===== src/rtl/page_checker_pkg.sv =====
// Shared definitions for the DDR page pattern generator/checker.
package page_checker_pkg;

    // Instruction opcodes (inst[11:8]); 7..F decode as NOP
    localparam logic [3:0] OP_NOP   = 4'h0;
    localparam logic [3:0] OP_SEED  = 4'h1;
    localparam logic [3:0] OP_MODE  = 4'h2;
    localparam logic [3:0] OP_NEXT  = 4'h3;
    localparam logic [3:0] OP_CHECK = 4'h4;
    localparam logic [3:0] OP_CLEAR = 4'h5;
    localparam logic [3:0] OP_STAT  = 4'h6;

    // Pattern generation modes
    typedef enum logic [1:0] {
        MODE_CONST = 2'd0,
        MODE_INCR  = 2'd1,
        MODE_LFSR  = 2'd2,
        MODE_WALK  = 2'd3
    } mode_e;

    // Compare sequencer states
    typedef enum logic {
        ST_IDLE = 1'b0,
        ST_CMP  = 1'b1
    } state_e;

    localparam logic [31:0] LFSR_TAPS   = 32'h80200003;
    localparam logic [31:0] PATTERN_RST = 32'h00000001;

    // Replicate a byte across a 32-bit word
    function automatic logic [31:0] rep4(input logic [7:0] b);
        return {4{b}};
    endfunction

endpackage


===== src/rtl/page_pattern_gen.sv =====
// Mode register, pattern register and the SEED/NEXT update rules.
module page_pattern_gen
    import page_checker_pkg::*;
(
    input  logic        clock,
    input  logic        reset,
    input  logic        seed_i,
    input  logic        mode_i,
    input  logic        next_i,
    input  logic [7:0]  imm_i,
    output logic [31:0] pattern_o,
    output mode_e       mode_o
);

    mode_e       mode_q, mode_d;
    logic [31:0] pattern_q, pattern_d;

    // Next mode/pattern: SEED loads from the immediate, NEXT advances by mode
    always_comb begin
        mode_d    = mode_q;
        pattern_d = pattern_q;
        if (mode_i) begin
            mode_d = mode_e'(imm_i[1:0]);
        end
        if (seed_i) begin
            case (mode_q)
                MODE_CONST: pattern_d = rep4(imm_i);
                MODE_INCR:  pattern_d = {24'h0, imm_i};
                MODE_LFSR:  pattern_d = (imm_i == 8'h00) ? 32'h00000001 : rep4(imm_i);
                MODE_WALK:  pattern_d = 32'h1 << imm_i[4:0];
                default:    pattern_d = pattern_q;
            endcase
        end else if (next_i) begin
            case (mode_q)
                MODE_CONST: pattern_d = pattern_q;
                MODE_INCR:  pattern_d = pattern_q + 32'h1;
                // Galois form: shift right, fold taps in when bit 0 falls out
                MODE_LFSR:  pattern_d = {1'b0, pattern_q[31:1]} ^ (pattern_q[0] ? LFSR_TAPS : 32'h0);
                MODE_WALK:  pattern_d = {pattern_q[30:0], pattern_q[31]};
                default:    pattern_d = pattern_q;
            endcase
        end
    end

    // Generator state registers
    always_ff @(posedge clock or negedge reset) begin
        if (!reset) begin
            mode_q    <= MODE_CONST;
            pattern_q <= PATTERN_RST;
        end else begin
            mode_q    <= mode_d;
            pattern_q <= pattern_d;
        end
    end

    assign pattern_o = pattern_q;
    assign mode_o    = mode_q;

endmodule


===== config.mk =====
export PLATFORM = asap7
export DESIGN_NAME = page_pattern_gen
export DESIGN_NICKNAME = d
export VERILOG_FILES = /design/src/rtl/page_checker_pkg.sv /design/src/rtl/page_pattern_gen.sv
export SDC_FILE = /design/constraint.sdc
export NUM_CORES = 1
export LEC_CHECK = 0
export ABC_AREA = 1
export BUFFER_PORTS_ARGS = -buffer_cell BUFx2_ASAP7_75t_R
export CAP_MARGIN = 20
export CORE_UTILIZATION = 55
export CORNER = TC
export DETAILED_ROUTE_END_ITERATION = 7
export PLACE_DENSITY_LB_ADDON = 0.15
export SLEW_MARGIN = 5
export SYNTH_ARGS = -nofsm -noshare
export SYNTH_HDL_FRONTEND = slang
export SYNTH_SLANG_ARGS = --single-unit

===== constraint.sdc =====
# times in ps, capacitances in fF
create_clock -name clock -period 238 [get_ports clock]
set_input_delay 47.6 -clock clock [delete_from_list [all_inputs] [get_ports clock]]
set_output_delay 47.6 -clock clock [all_outputs]
set_load 1 [all_outputs]

# Word-level counts from Yosys, hierarchy flattened
# Cells that the tools add are included.
[word_totals]
wordCells = 19
out_inout_bits = 34
inputBits = 13
latchBits = 0
register_bits = 34
mem_bits_ro = 0
n_memories = 0
mem_bits_rw = 0
[op_classes]
n_div = 0
eq_ne = 4
n_bitwise = 1
order_cmp = 0
add_sub_neg = 1
n_reduce_logical = 4
n_shift = 1
mul = 0
n_mux = 6
[op_table]
columns = ["cell", "n"]
rows = [
  ["32-bit two-way mux", 4],
  ["32-bit one-hot mux with 4 select lines", 1],
  ["32-bit one-hot mux with 3 select lines", 1],
  ["32-bit by 1-bit adder with 32-bit output, second input constant", 1],
  ["1-bit by 5-bit << shifter with 32-bit output, first input constant", 1],
  ["31-bit by 32-bit bitwise XOR with 32-bit output", 1],
  ["8-bit logical NOT", 1],
  ["2-bit equality test, second input constant", 2],
  ["2-bit by 1-bit equality test with 1-bit output, second input constant", 1],
  ["2-bit logical NOT", 1],
  ["2-bit inequality test, second input constant", 1],
  ["2-bit AND reduction", 1],
  ["2-bit nonzero test", 1],
]

# Logic depth before layout (Yosys ltp)
# Gate-level depths: netlist (run 1).
[logic_depth]
word_depth = 5
mapped_depth = 9
ltp_nobuf = 9

# Least setup slack after synthesis (run 1)
# Ideal clock, no wire load.
[synth_path]
path_type = "flip-flop to flip-flop"
from = "register pattern_q[4] (netlist: pattern_o[4])"
to = "register pattern_q[31] (netlist: pattern_o[31])"
n_path_buf = 0
arrival_ps = 241.3
t_required_ps = 215.2
setup_time_ps = 22.8
path_stages_with_launch = 9
synth_period_minus_slack_ps = 264.1
slack_ps = -26.1
path_cell_list = "DFFASRHQNx1 > NOR2x1 > NAND2x1 > NOR2x2 > NAND2x2 > NOR2x2 > AOI21x1 > AOI21x1 > OAI21x1"
[synth_between]
elab_chain_len = 4
[synth_rtl]
columns = ["element", "line_no", "text"]
rows = [
  ["from (decl)", "page_pattern_gen.sv:16", "logic [31:0] pattern_q, pattern_d;"],
  ["from (signal assigned)", "page_pattern_gen.sv:52", "pattern_q <= pattern_d;"],
  ["32-bit by 1-bit adder with 32-bit output", "page_pattern_gen.sv:36", "MODE_INCR: pattern_d = pattern_q + 32'h1;"],
  ["32-bit one-hot mux with 3 select lines", "page_pattern_gen.sv:34", "case (mode_q)"],
  ["32-bit two-way mux", "page_pattern_gen.sv:33", "end else if (next_i) begin"],
  ["32-bit two-way mux", "page_pattern_gen.sv:25", "if (seed_i) begin"],
]
# Every way passes these cells. The select of a mux whose other input is x is not followed.
# A chain may end at the register's enable or synchronous reset.

# Worst setup path after layout (run 1)
[layout_path]
from = "register pattern_q[0] (netlist: pattern_o[0])"
to = "register pattern_q[15] (netlist: pattern_o[15])"
# The elaborated chain is that of the path after synthesis.

==> results of run 1 <==
area by class of cell:
type / instances / area [um^2]
flip-flops and latches: 34 / 12.9
clock buffers: 7 / 0.773
well taps: 74 / 2.16
inverters: 58 / 3.81
fillers: 444 / 16.6
multi-input cells: 389 / 41.3
clock inverters: 1 / 0.0729
tie cells: 34 / 1.49
repair inverters: 2 / 0.175
repair buffers: 233 / 22.7
flip-flops by register name, summed over array words and instances (netlist names):
| signal | count |
|---|---|
| pattern_o | 32 |
| mode_o | 2 |
cells in the final DEF, fill, tap and decap left out, drive strengths merged:
master | netlist | routed
AOI22 | 4 | 4
AO32 | 1 | 1
AND2 | 11 | 13
OA211 | 1 | 1
OA22 | 1 | 1
NOR2 | 69 | 69
OA21 | 13 | 13
AO221 | 28 | 28
NAND2 | 85 | 85
DFFASRHQN | 34 | 34
OR2 | 1 | 1
XOR2 | 2 | 2
NAND3 | 6 | 6
AOI21 | 40 | 40
INV | 58 | 61
AOI221 | 1 | 1
TIEHI | 1 | 34
AND3 | 12 | 12
OR3 | 18 | 18
AO21 | 44 | 44
AO22 | 1 | 1
BUF | 26 | 240
OR4 | 3 | 3
OAI21 | 46 | 46
worst register-to-register path, stage by stage (launching register included):
cell         delay [ps]
DFFASRHQNx1          69
BUFx3                26
NOR2x2               17
NAND2x2              16
NOR2x2               31
NAND2x2              29
BUFx3                27
NAND2x1              14
AOI21x1              11
OAI21x1              12
per-stage QoR:
step	power [mW]	area, um^2
after floorplan	0.511	60.0
after global placement	0.652	72.9
after detailed placement	0.657	72.9
after CTS	0.851	78.7
after global routing	0.984	85.4
final	0.960	85.4
final timing paths:
kind                                              to                 startpoint
min in group asynchronous   pattern_o[2]$_DFFE_PN0P_                      reset
setup reg to reg           pattern_o[15]$_DFFE_PN0P_   pattern_o[0]$_DFFE_PN1P_
hold / removal                 mode_o[1]$_DFFE_PN0P_                     mode_i
hold reg to reg            pattern_o[31]$_DFFE_PN0P_  pattern_o[31]$_DFFE_PN0P_
setup / recovery           pattern_o[15]$_DFFE_PN0P_   pattern_o[0]$_DFFE_PN1P_
max in group asynchronous   pattern_o[0]$_DFFE_PN1P_                      reset
timing repair:
action                     CTS  global route
resized for setup           69            73
pin swaps                   20            31
setup buffers               36            47
cloned                       2             5
hold endpoints to repair     0             0
setup endpoints to repair   63            62
cells by family (layout without fill, tap and decap cells):
logic type	Yosys count	after routing
and+or+nand+nor	205	207
other	1	34
DFF	34	34
xor gates and xnor gates	2	2
buffers and inverters	84	301
AOI/OAI and AO/OA	180	180
routing by layer:
metal | routed length, um | vias up
M7 | 0 | -
M6 | 0 | 0
M5 | 70 | 0
M4 | 264 | 78
M3 | 1020 | 578
M2 | 532 | 3164
M1 | - | 2190
where the power goes:
part	total (mW)	switching, mW	internal, mW
registers	0.209	0.0321	0.177
clock network	0.126	0.0677	0.0581
logic	0.625	0.310	0.315
==> results.toml, run 1 <==
[status]
status = "finished with violations"
violations = "negative setup slack"

[setup_path]
crit_path_end_kind = "register"
r2r_cells = 9
cp_top_family = "simple AND/OR/NAND/NOR gates"
crit_fanout = 8
start_kind = "register"
r2r_slack_ps = -33
cp.arrival_ps = 309
worstPathRequired_ps = 276
path_cells = "BUFx3, NOR2x2, NAND2x2, NOR2x2, NAND2x2, BUFx3, NAND2x1, AOI21x1, OAI21x1"
critPathMaxStageDelay_ps = 69
cp.depth = 9
crit_path_top_delay_cell = "DFFASRHQNx1"
path_buf_inv = 2
path_class = "reg2reg"

[floorplan]
die_x_um = 12.2
rows = 37
ios = 47
core_area_um2 = 102
start_util_pct = 56.6
die-area_um2 = 150
chipHeight_um = 12.2

[grt]
grt_max_degree = 36
grtUsagem4_pct = 3.10
use_m2_pct = 28.7
grt_usage_pct = 13.7
grt_pass1_wl_um = 2600
grt-ovfl-total = 0
grt_pass1_vias = 5227
use_m3_pct = 31.0
grt_most_used_layer = "M3"

[route]
ant_nets = 0
drt-wirelength-per-cell_um = 2.26
num_vias = 6010
drtIter0Drc = 178
vias_per_cell = 7.22
routed_wl_um = 1880
first_pass_iters = 4
drc = 0

[cts]
cts_tree = "built"
clk_path_buf_depth = 2
cts_hold_buf = 0
numCtsBuffers = 5
ctsRootBufferMaster = "BUFx2"
worst_skew_pair.late_latency_ps = 58
clk_pin_slew_ps = 39
htree_levels = 2
clkSinkCount = 34

[sta]
holdWs_ps = 10.8
setup_tns_ps = -785
finalHoldViolCount = 0
worst_pin_slew_ps = 113
max_freq_ghz = 3.69
fin_skew_ps = 6.62
rsz0062_at_grt = "yes"
setup_viol = 38
min_period_ps = 271
min_period_over_period_pct = 114
slew_headroom_pct = 64.7
drv_slew = 0
fin_ws_ps = -33.2

[layout]
instances_no_fill = 832
drive_above_1_share_pct = 44.7
n_antenna_cell = 0
area_delta_synth_final_pct = 48.0
final_util_pct = 83.7
layout.nets = 770

[synth]
synth_flop_cell = "DFFASRHQNx1"
yosysUniqueCellTypes = 31
synth_fa_ha_area_share_pct = 0
netlist_area_um2 = 57.7
ys_seq_area_share_pct = 22.3
netlist_instances = 506
yosys.area.top_type = "DFFASRHQNx1"
ys_top_cells_by_area = "DFFASRHQNx1 22%, NAND2x1 12%, NOR2x1 9.7%"
synthXorXnorAreaFrac_pct = 0.556
ys_seq_elements = 34
synth_top_area_share_pct = 22.3
postSynth.asyncResetShare_pct = 100
ys_warn_count = 1
yosys.area_share.simple_pct = 33.1
synth_compound_area_share_pct = 35.7
yosysMostFrequentCell = "NAND2x1"
postSynthAreaPerCell_um2 = 0.114
synth_comb_area_leader = "compound AO/OA/AOI/OAI gates"
ys_top_cells_by_count = "80 x NAND2x1, 64 x NOR2x1, 50 x INVx1, 46 x OAI21x1, 44 x AO21x1"

[flow_run]
drv_cap = 0

[place]
pre_cts_ws_ps = -21.8
port_buffers = 46
dp.cells = 736
dp_hpwl_um = 1260
globalplace.congestion = 0.607

[pwr]
ir_drop_uv = 5100
p_leak_nw = 72.4
power_density_nw_per_um2 = 11200

[min_path]
min_path_type = "in2reg"
whs_path_depth = 2
(Power assumes the default switching activity.)
==> run 2: changes to the inputs <==
CORE_UTILIZATION = 40   (was 55)
==> run 2 against run 1 <==
Effect of this change:
- the run still ends with negative setup slack unresolved
- first-iteration DRC count fell by 19%
- non-clock buffer count rose by 5
- sequential cell count did not move
- largest cell class unchanged
- largest power group unchanged
- highest routed layer unchanged
==> results.toml, run 2 (synthesis gave the netlist of run 1 again) <==
[status]
status = "finished with violations"
violations = "negative setup slack"

[route]
vias_per_cell = 6.75
drtIter0Drc = 144
wl_m3_um = 995
drc = 0
routed_wl_um = 1830
num_vias = 5730
ant_nets = 0
wl_m4_um = 183
first_pass_iters = 3
drt-m2-wl_um = 622
drt-wirelength-per-cell_um = 2.16

[layout]
final_common_cell = "BUFx3"
layout.nets = 773
n_antenna_cell = 0
drive_above_1_share_pct = 46.0
instances_no_fill = 849
final_util_pct = 61.1
num-fill-cells = 776
largest_reg_flops = 32
layout_common_cells = "164 x BUFx3, 70 x NAND2x1, 52 x NOR2x1"
fin_area_um2 = 86.7
multi_input_area_um2 = 41.9
area_delta_synth_final_pct = 50.2
ff_latch_area_um2 = 12.9

[grt]
grtUsagem4_pct = 2.44
grt_pass1_wl_um = 2750
grt_pass1_vias = 5246
grt_usage_pct = 11.3
use_m2_pct = 24.2
grt_max_degree = 36
use_m3_pct = 25.7
grt_most_used_layer = "M3"
grt-ovfl-total = 0

[flow_run]
drv_cap = 0

[cts]
cts_tree = "built"
numCtsBuffers = 5
clk_pin_slew_ps = 24
ctsRootBufferMaster = "BUFx4"
htree_levels = 2
clkSinkCount = 34
clk_path_buf_depth = 2
worst_skew_pair.late_latency_ps = 58

[pwr]
p_leak_nw = 73.8
power_density_nw_per_um2 = 11100
ir_drop_uv = 2670

[floorplan]
chipHeight_um = 14.0
die_x_um = 14.0
core_area_um2 = 142
start_util_pct = 40.7
rows = 44
ios = 47
die-area_um2 = 196

[sta]
min_period_ps = 260
holdWs_ps = 12.3
fin_ws_ps = -21.6
min_period_over_period_pct = 109
max_freq_ghz = 3.85
rsz0062_at_grt = "yes"
drv_slew = 0
slew_headroom_pct = 71.0
fin_skew_ps = 3.26
setup_tns_ps = -446
worst_pin_slew_ps = 92.6
setup_viol = 39
finalHoldViolCount = 0

[setup_path]
path_class = "reg2reg"
crit_fanout = 6
cp.arrival_ps = 300
worstPathRequired_ps = 279
start_kind = "register"
crit_path_end_kind = "register"

[min_path]
min_path_type = "in2reg"

[place]
globalplace.congestion = 0.568
place_area_um2 = 73.2
port_buffers = 46
dp.cells = 753
dp_hpwl_um = 1350
[run 2: cell types whose count changed in the layout (fill, tap and decap cells not counted), moves of 2 or more]
cell     change
NAND2x2      +6
NOR2x1       -5
INVx1        +4
INVx3        -2
NAND2x1      -6
BUFx4        +5
BUFx6f       -7
NOR2x2       +5
BUFx2        +4
BUFx12f      +3
[run 2: what timing repair did]
item	in CTS	in global routing
gates resized for setup	94	52
endpoints found under the hold margin	8	0
setup buffers	43	44
gates cloned	4	0
setup endpoints to repair	65	62
pin swaps	39	49
hold buffers	1	0
[run 2: critical path, stage by stage (launching register included)]
cell and delay (ps):
DFFASRHQNx1 71, NOR2x1 24, NAND2x1 22, NOR2x1 26, NAND2x2 34, NOR2x2 21, NOR2x1 15, AOI21x1 13
OAI21x1 13
[run 2: per-stage QoR]
step                setup slack (ps)  total power [mW]
global route                   -30.1             0.991
finish                         -21.6             0.961
global placement               -24.1             0.658
CTS                            -19.5             0.884
floorplan                      -19.4             0.511
detailed placement             -26.1             0.660
[run 2: worst paths after layout]
kind                                            from                   endpoint  slack [ps]  cells past startpoint
setup / recovery           pattern_o[11]$_DFFE_PN0P_  pattern_o[30]$_DFFE_PN0P_         -22                      8
hold / removal                                mode_i      mode_o[1]$_DFFE_PN0P_          12                      2
setup reg to reg           pattern_o[11]$_DFFE_PN0P_  pattern_o[30]$_DFFE_PN0P_         -22                      8
hold reg to reg            pattern_o[31]$_DFFE_PN0P_  pattern_o[31]$_DFFE_PN0P_          80                      3
max in group asynchronous                      reset   pattern_o[4]$_DFFE_PN0P_         156                      3
min in group asynchronous                      reset  pattern_o[18]$_DFFE_PN0P_          13                      2
[run 2: area by class of cell]
class	instances	share of cell area, %
multi-input cells	388	48.4
repair buffers	238	26.7
flip-flops and latches	34	14.9
inverters	58	4.19
well taps	88	2.96
tie cells	34	1.72
clock buffers	8	1.11
repair inverters	1	0.0673
[run 2: report_power, final]
group	switching (mW)	internal, mW
sequential	0.0294	0.178
clock	0.0648	0.0736
combinational	0.307	0.309
[run 2: per-layer routing]
metal  part of all wire, %  vias up
M1                       -     2195
M4                      10       33
M3                      54      360
M6                       0        0
M7                       0        -
M2                      34     3142
M5                     1.6        0
==> run 3: changes to the inputs <==
clock period = 250 ps   (was 238 ps; I/O delays follow)
==> run 3 against run 2 <==
Effect of this change:
- the run still ends with negative setup slack unresolved
- register-to-register slack better by 11 ps
- clock skew is 0.27 ps lower
- via count is 5.2% lower
- non-clock buffer count fell by 62
- sequential power shrank 3%
- count of clock-buffer cells in the layout down 1
- clock power fell by 25%
==> results.toml, run 3 (synthesis gave the netlist of run 1 again) <==
[pwr]
switching_power_mw = 0.347
pwr-share-clk_pct = 13.2
p_leak_nw = 60.6
p_total_mw = 0.780
power_density_nw_per_um2 = 10000
switching_share_pct = 44.5
p_int_mw = 0.433
power_frac_seq_pct = 25.6
ir_drop_uv = 2770
p_comb_share_pct = 61.2

[sta]
setup_viol = 28
min_period_over_period_pct = 104
min_period_ps = 260
drv_slew = 0
finalHoldViolCount = 0
rsz0062_at_grt = "yes"
slew_headroom_pct = 67.5
fin_ws_ps = -10.2
worst_pin_slew_ps = 104
max_freq_ghz = 3.84
fin_skew_ps = 2.99
setup_tns_ps = -141

[route]
drtIter0Drc = 144
first_pass_iters = 4
drt-wirelength-per-cell_um = 2.20
drc = 0
routed_wl_um = 1720
vias_per_cell = 6.93
num_vias = 5431
ant_nets = 0

[cts]
worst_skew_pair.late_latency_ps = 58
numCtsBuffers = 5
clkSinkCount = 34
clk_pin_slew_ps = 22
clk_path_buf_depth = 2
htree_levels = 2
cts_tree = "built"
ctsRootBufferMaster = "BUFx4"

[layout]
final_util_pct = 54.8
num-fill-cells = 814
n_antenna_cell = 0
layout_common_cells = "108 x BUFx3, 77 x NAND2x1, 58 x NOR2x1"
largest_reg_flops = 32
ff_latch_area_um2 = 12.9
area_delta_synth_final_pct = 34.7
layout.nets = 709
fin_area_um2 = 77.7
final_common_cell = "BUFx3"
multi_input_area_um2 = 40.6
drive_above_1_share_pct = 37.4

[place]
place_area_um2 = 71.5
dp_hpwl_um = 1340
pre_cts_ws_ps = -20.4
port_buffers = 46
globalplace.congestion = 0.579

[floorplan]
start_util_pct = 40.7
chipHeight_um = 14.0
rows = 44
ios = 47
die_x_um = 14.0
core_area_um2 = 142
die-area_um2 = 196

[grt]
grt_max_degree = 36
grt_usage_pct = 11.0
grt-ovfl-total = 0
grt_pass1_wl_um = 2660
grt_pass1_vias = 4989

[min_path]
min_path_type = "in2async"

[setup_path]
crit_fanout = 8
worstPathRequired_ps = 291
start_kind = "register"
cp.arrival_ps = 301
path_class = "reg2reg"
crit_top_cell = "NAND2x2"
r2r_slack_ps = -10
path_cells = "INVx3, NAND2x2, NOR2x2, NAND2x2, BUFx3, NAND2x1, AOI21x1, OAI21x1"
critPathMaxStageDelay_ps = 78
rr_endpoint = "pattern_o[15]$_DFFE_PN0P_"
r2r_cells = 8
crit_path_end_kind = "register"
r2r-start = "pattern_o[2]$_DFFE_PN0P_"
crit_path_top_delay_cell = "DFFASRHQNx1"

[flow_run]
drv_cap = 0

[status]
status = "finished with violations"
violations = "negative setup slack"
run 3: cell count changes in the layout (fill, tap and decap cells not counted), sizes merged:
cell and delta:
AND2 -1, BUF -63, INV -1
run 3: worst max-delay path by stage:
stage / start / endpoint / depth (start not counted)
3_3_place_gp: mode_o[1]$_DFFE_PN0P_ / pattern_o[20]$_DFFE_PN0P_ / 6
4_1_cts: pattern_o[5]$_DFFE_PN0P_ / pattern_o[30]$_DFFE_PN0P_ / 8
6_report: pattern_o[2]$_DFFE_PN0P_ / pattern_o[15]$_DFFE_PN0P_ / 8
5_1_grt: pattern_o[2]$_DFFE_PN0P_ / pattern_o[15]$_DFFE_PN0P_ / 8
2_1_floorplan: pattern_o[4]$_DFFE_PN0P_ / pattern_o[23]$_DFFE_PN0P_ / 7
3_5_place_dp: mode_o[1]$_DFFE_PN0P_ / pattern_o[20]$_DFFE_PN0P_ / 6
run 3: power by group through the flow:
stage	clock [mW]	sequential [mW]	combinational [mW]
2_1_floorplan	0	0.208	0.273
3_3_place_gp	0	0.208	0.401
3_5_place_dp	0	0.209	0.402
4_1_cts	0.104	0.201	0.444
5_1_grt	0.111	0.202	0.498
6_report	0.103	0.200	0.478
run 3: through the flow:
step                std cells  hold slack [ps]
floorplan                 539             23.3
global placement          734             68.3
detailed placement        734             68.2
CTS                       765             3.32
global route              784            0.524
finish                    784             2.91
run 3: repair_timing:
action,4_1_cts,5_1_grt
pin swaps,26,29
endpoints found under the setup margin,45,55
resized for setup,31,29
cloned,2,0
hold buffers,0,0
setup buffers,22,19
run 3: layout make-up:
| type | instances | area share [%] |
|---|---|---|
| Clock buffer | 7 | 0.844 |
| Tie cell | 34 | 1.91 |
| Multi-Input combinational cell | 387 | 52.3 |
| Timing Repair Buffer | 176 | 21.1 |
| Tap cell | 88 | 3.30 |
| Sequential cell | 34 | 16.6 |
| Inverter | 58 | 4.01 |
run 3: routing by layer:
metal | up-vias | GRT usage (%) | wire length (um) | part of all wire (%)
M1 | 2066 | - | - | -
M6 | 0 | 0 | 0 | 0
M7 | - | 0 | 0 | 0
M2 | 2994 | 24.4 | 633 | 37
M4 | 40 | 2.36 | 144 | 8.4
M3 | 331 | 24.0 | 912 | 53
M5 | 0 | 2.23 | 35 | 2.0
run 3: worst max-delay path, delay by kind of cell, from the launching register on:
kind / cells / cell delay [ps]
AO/OA/AOI/OAI: 2 / 26
AND/OR/NAND/NOR: 4 / 84
buffers and inverters: 2 / 48
flip-flops: 1 / 78
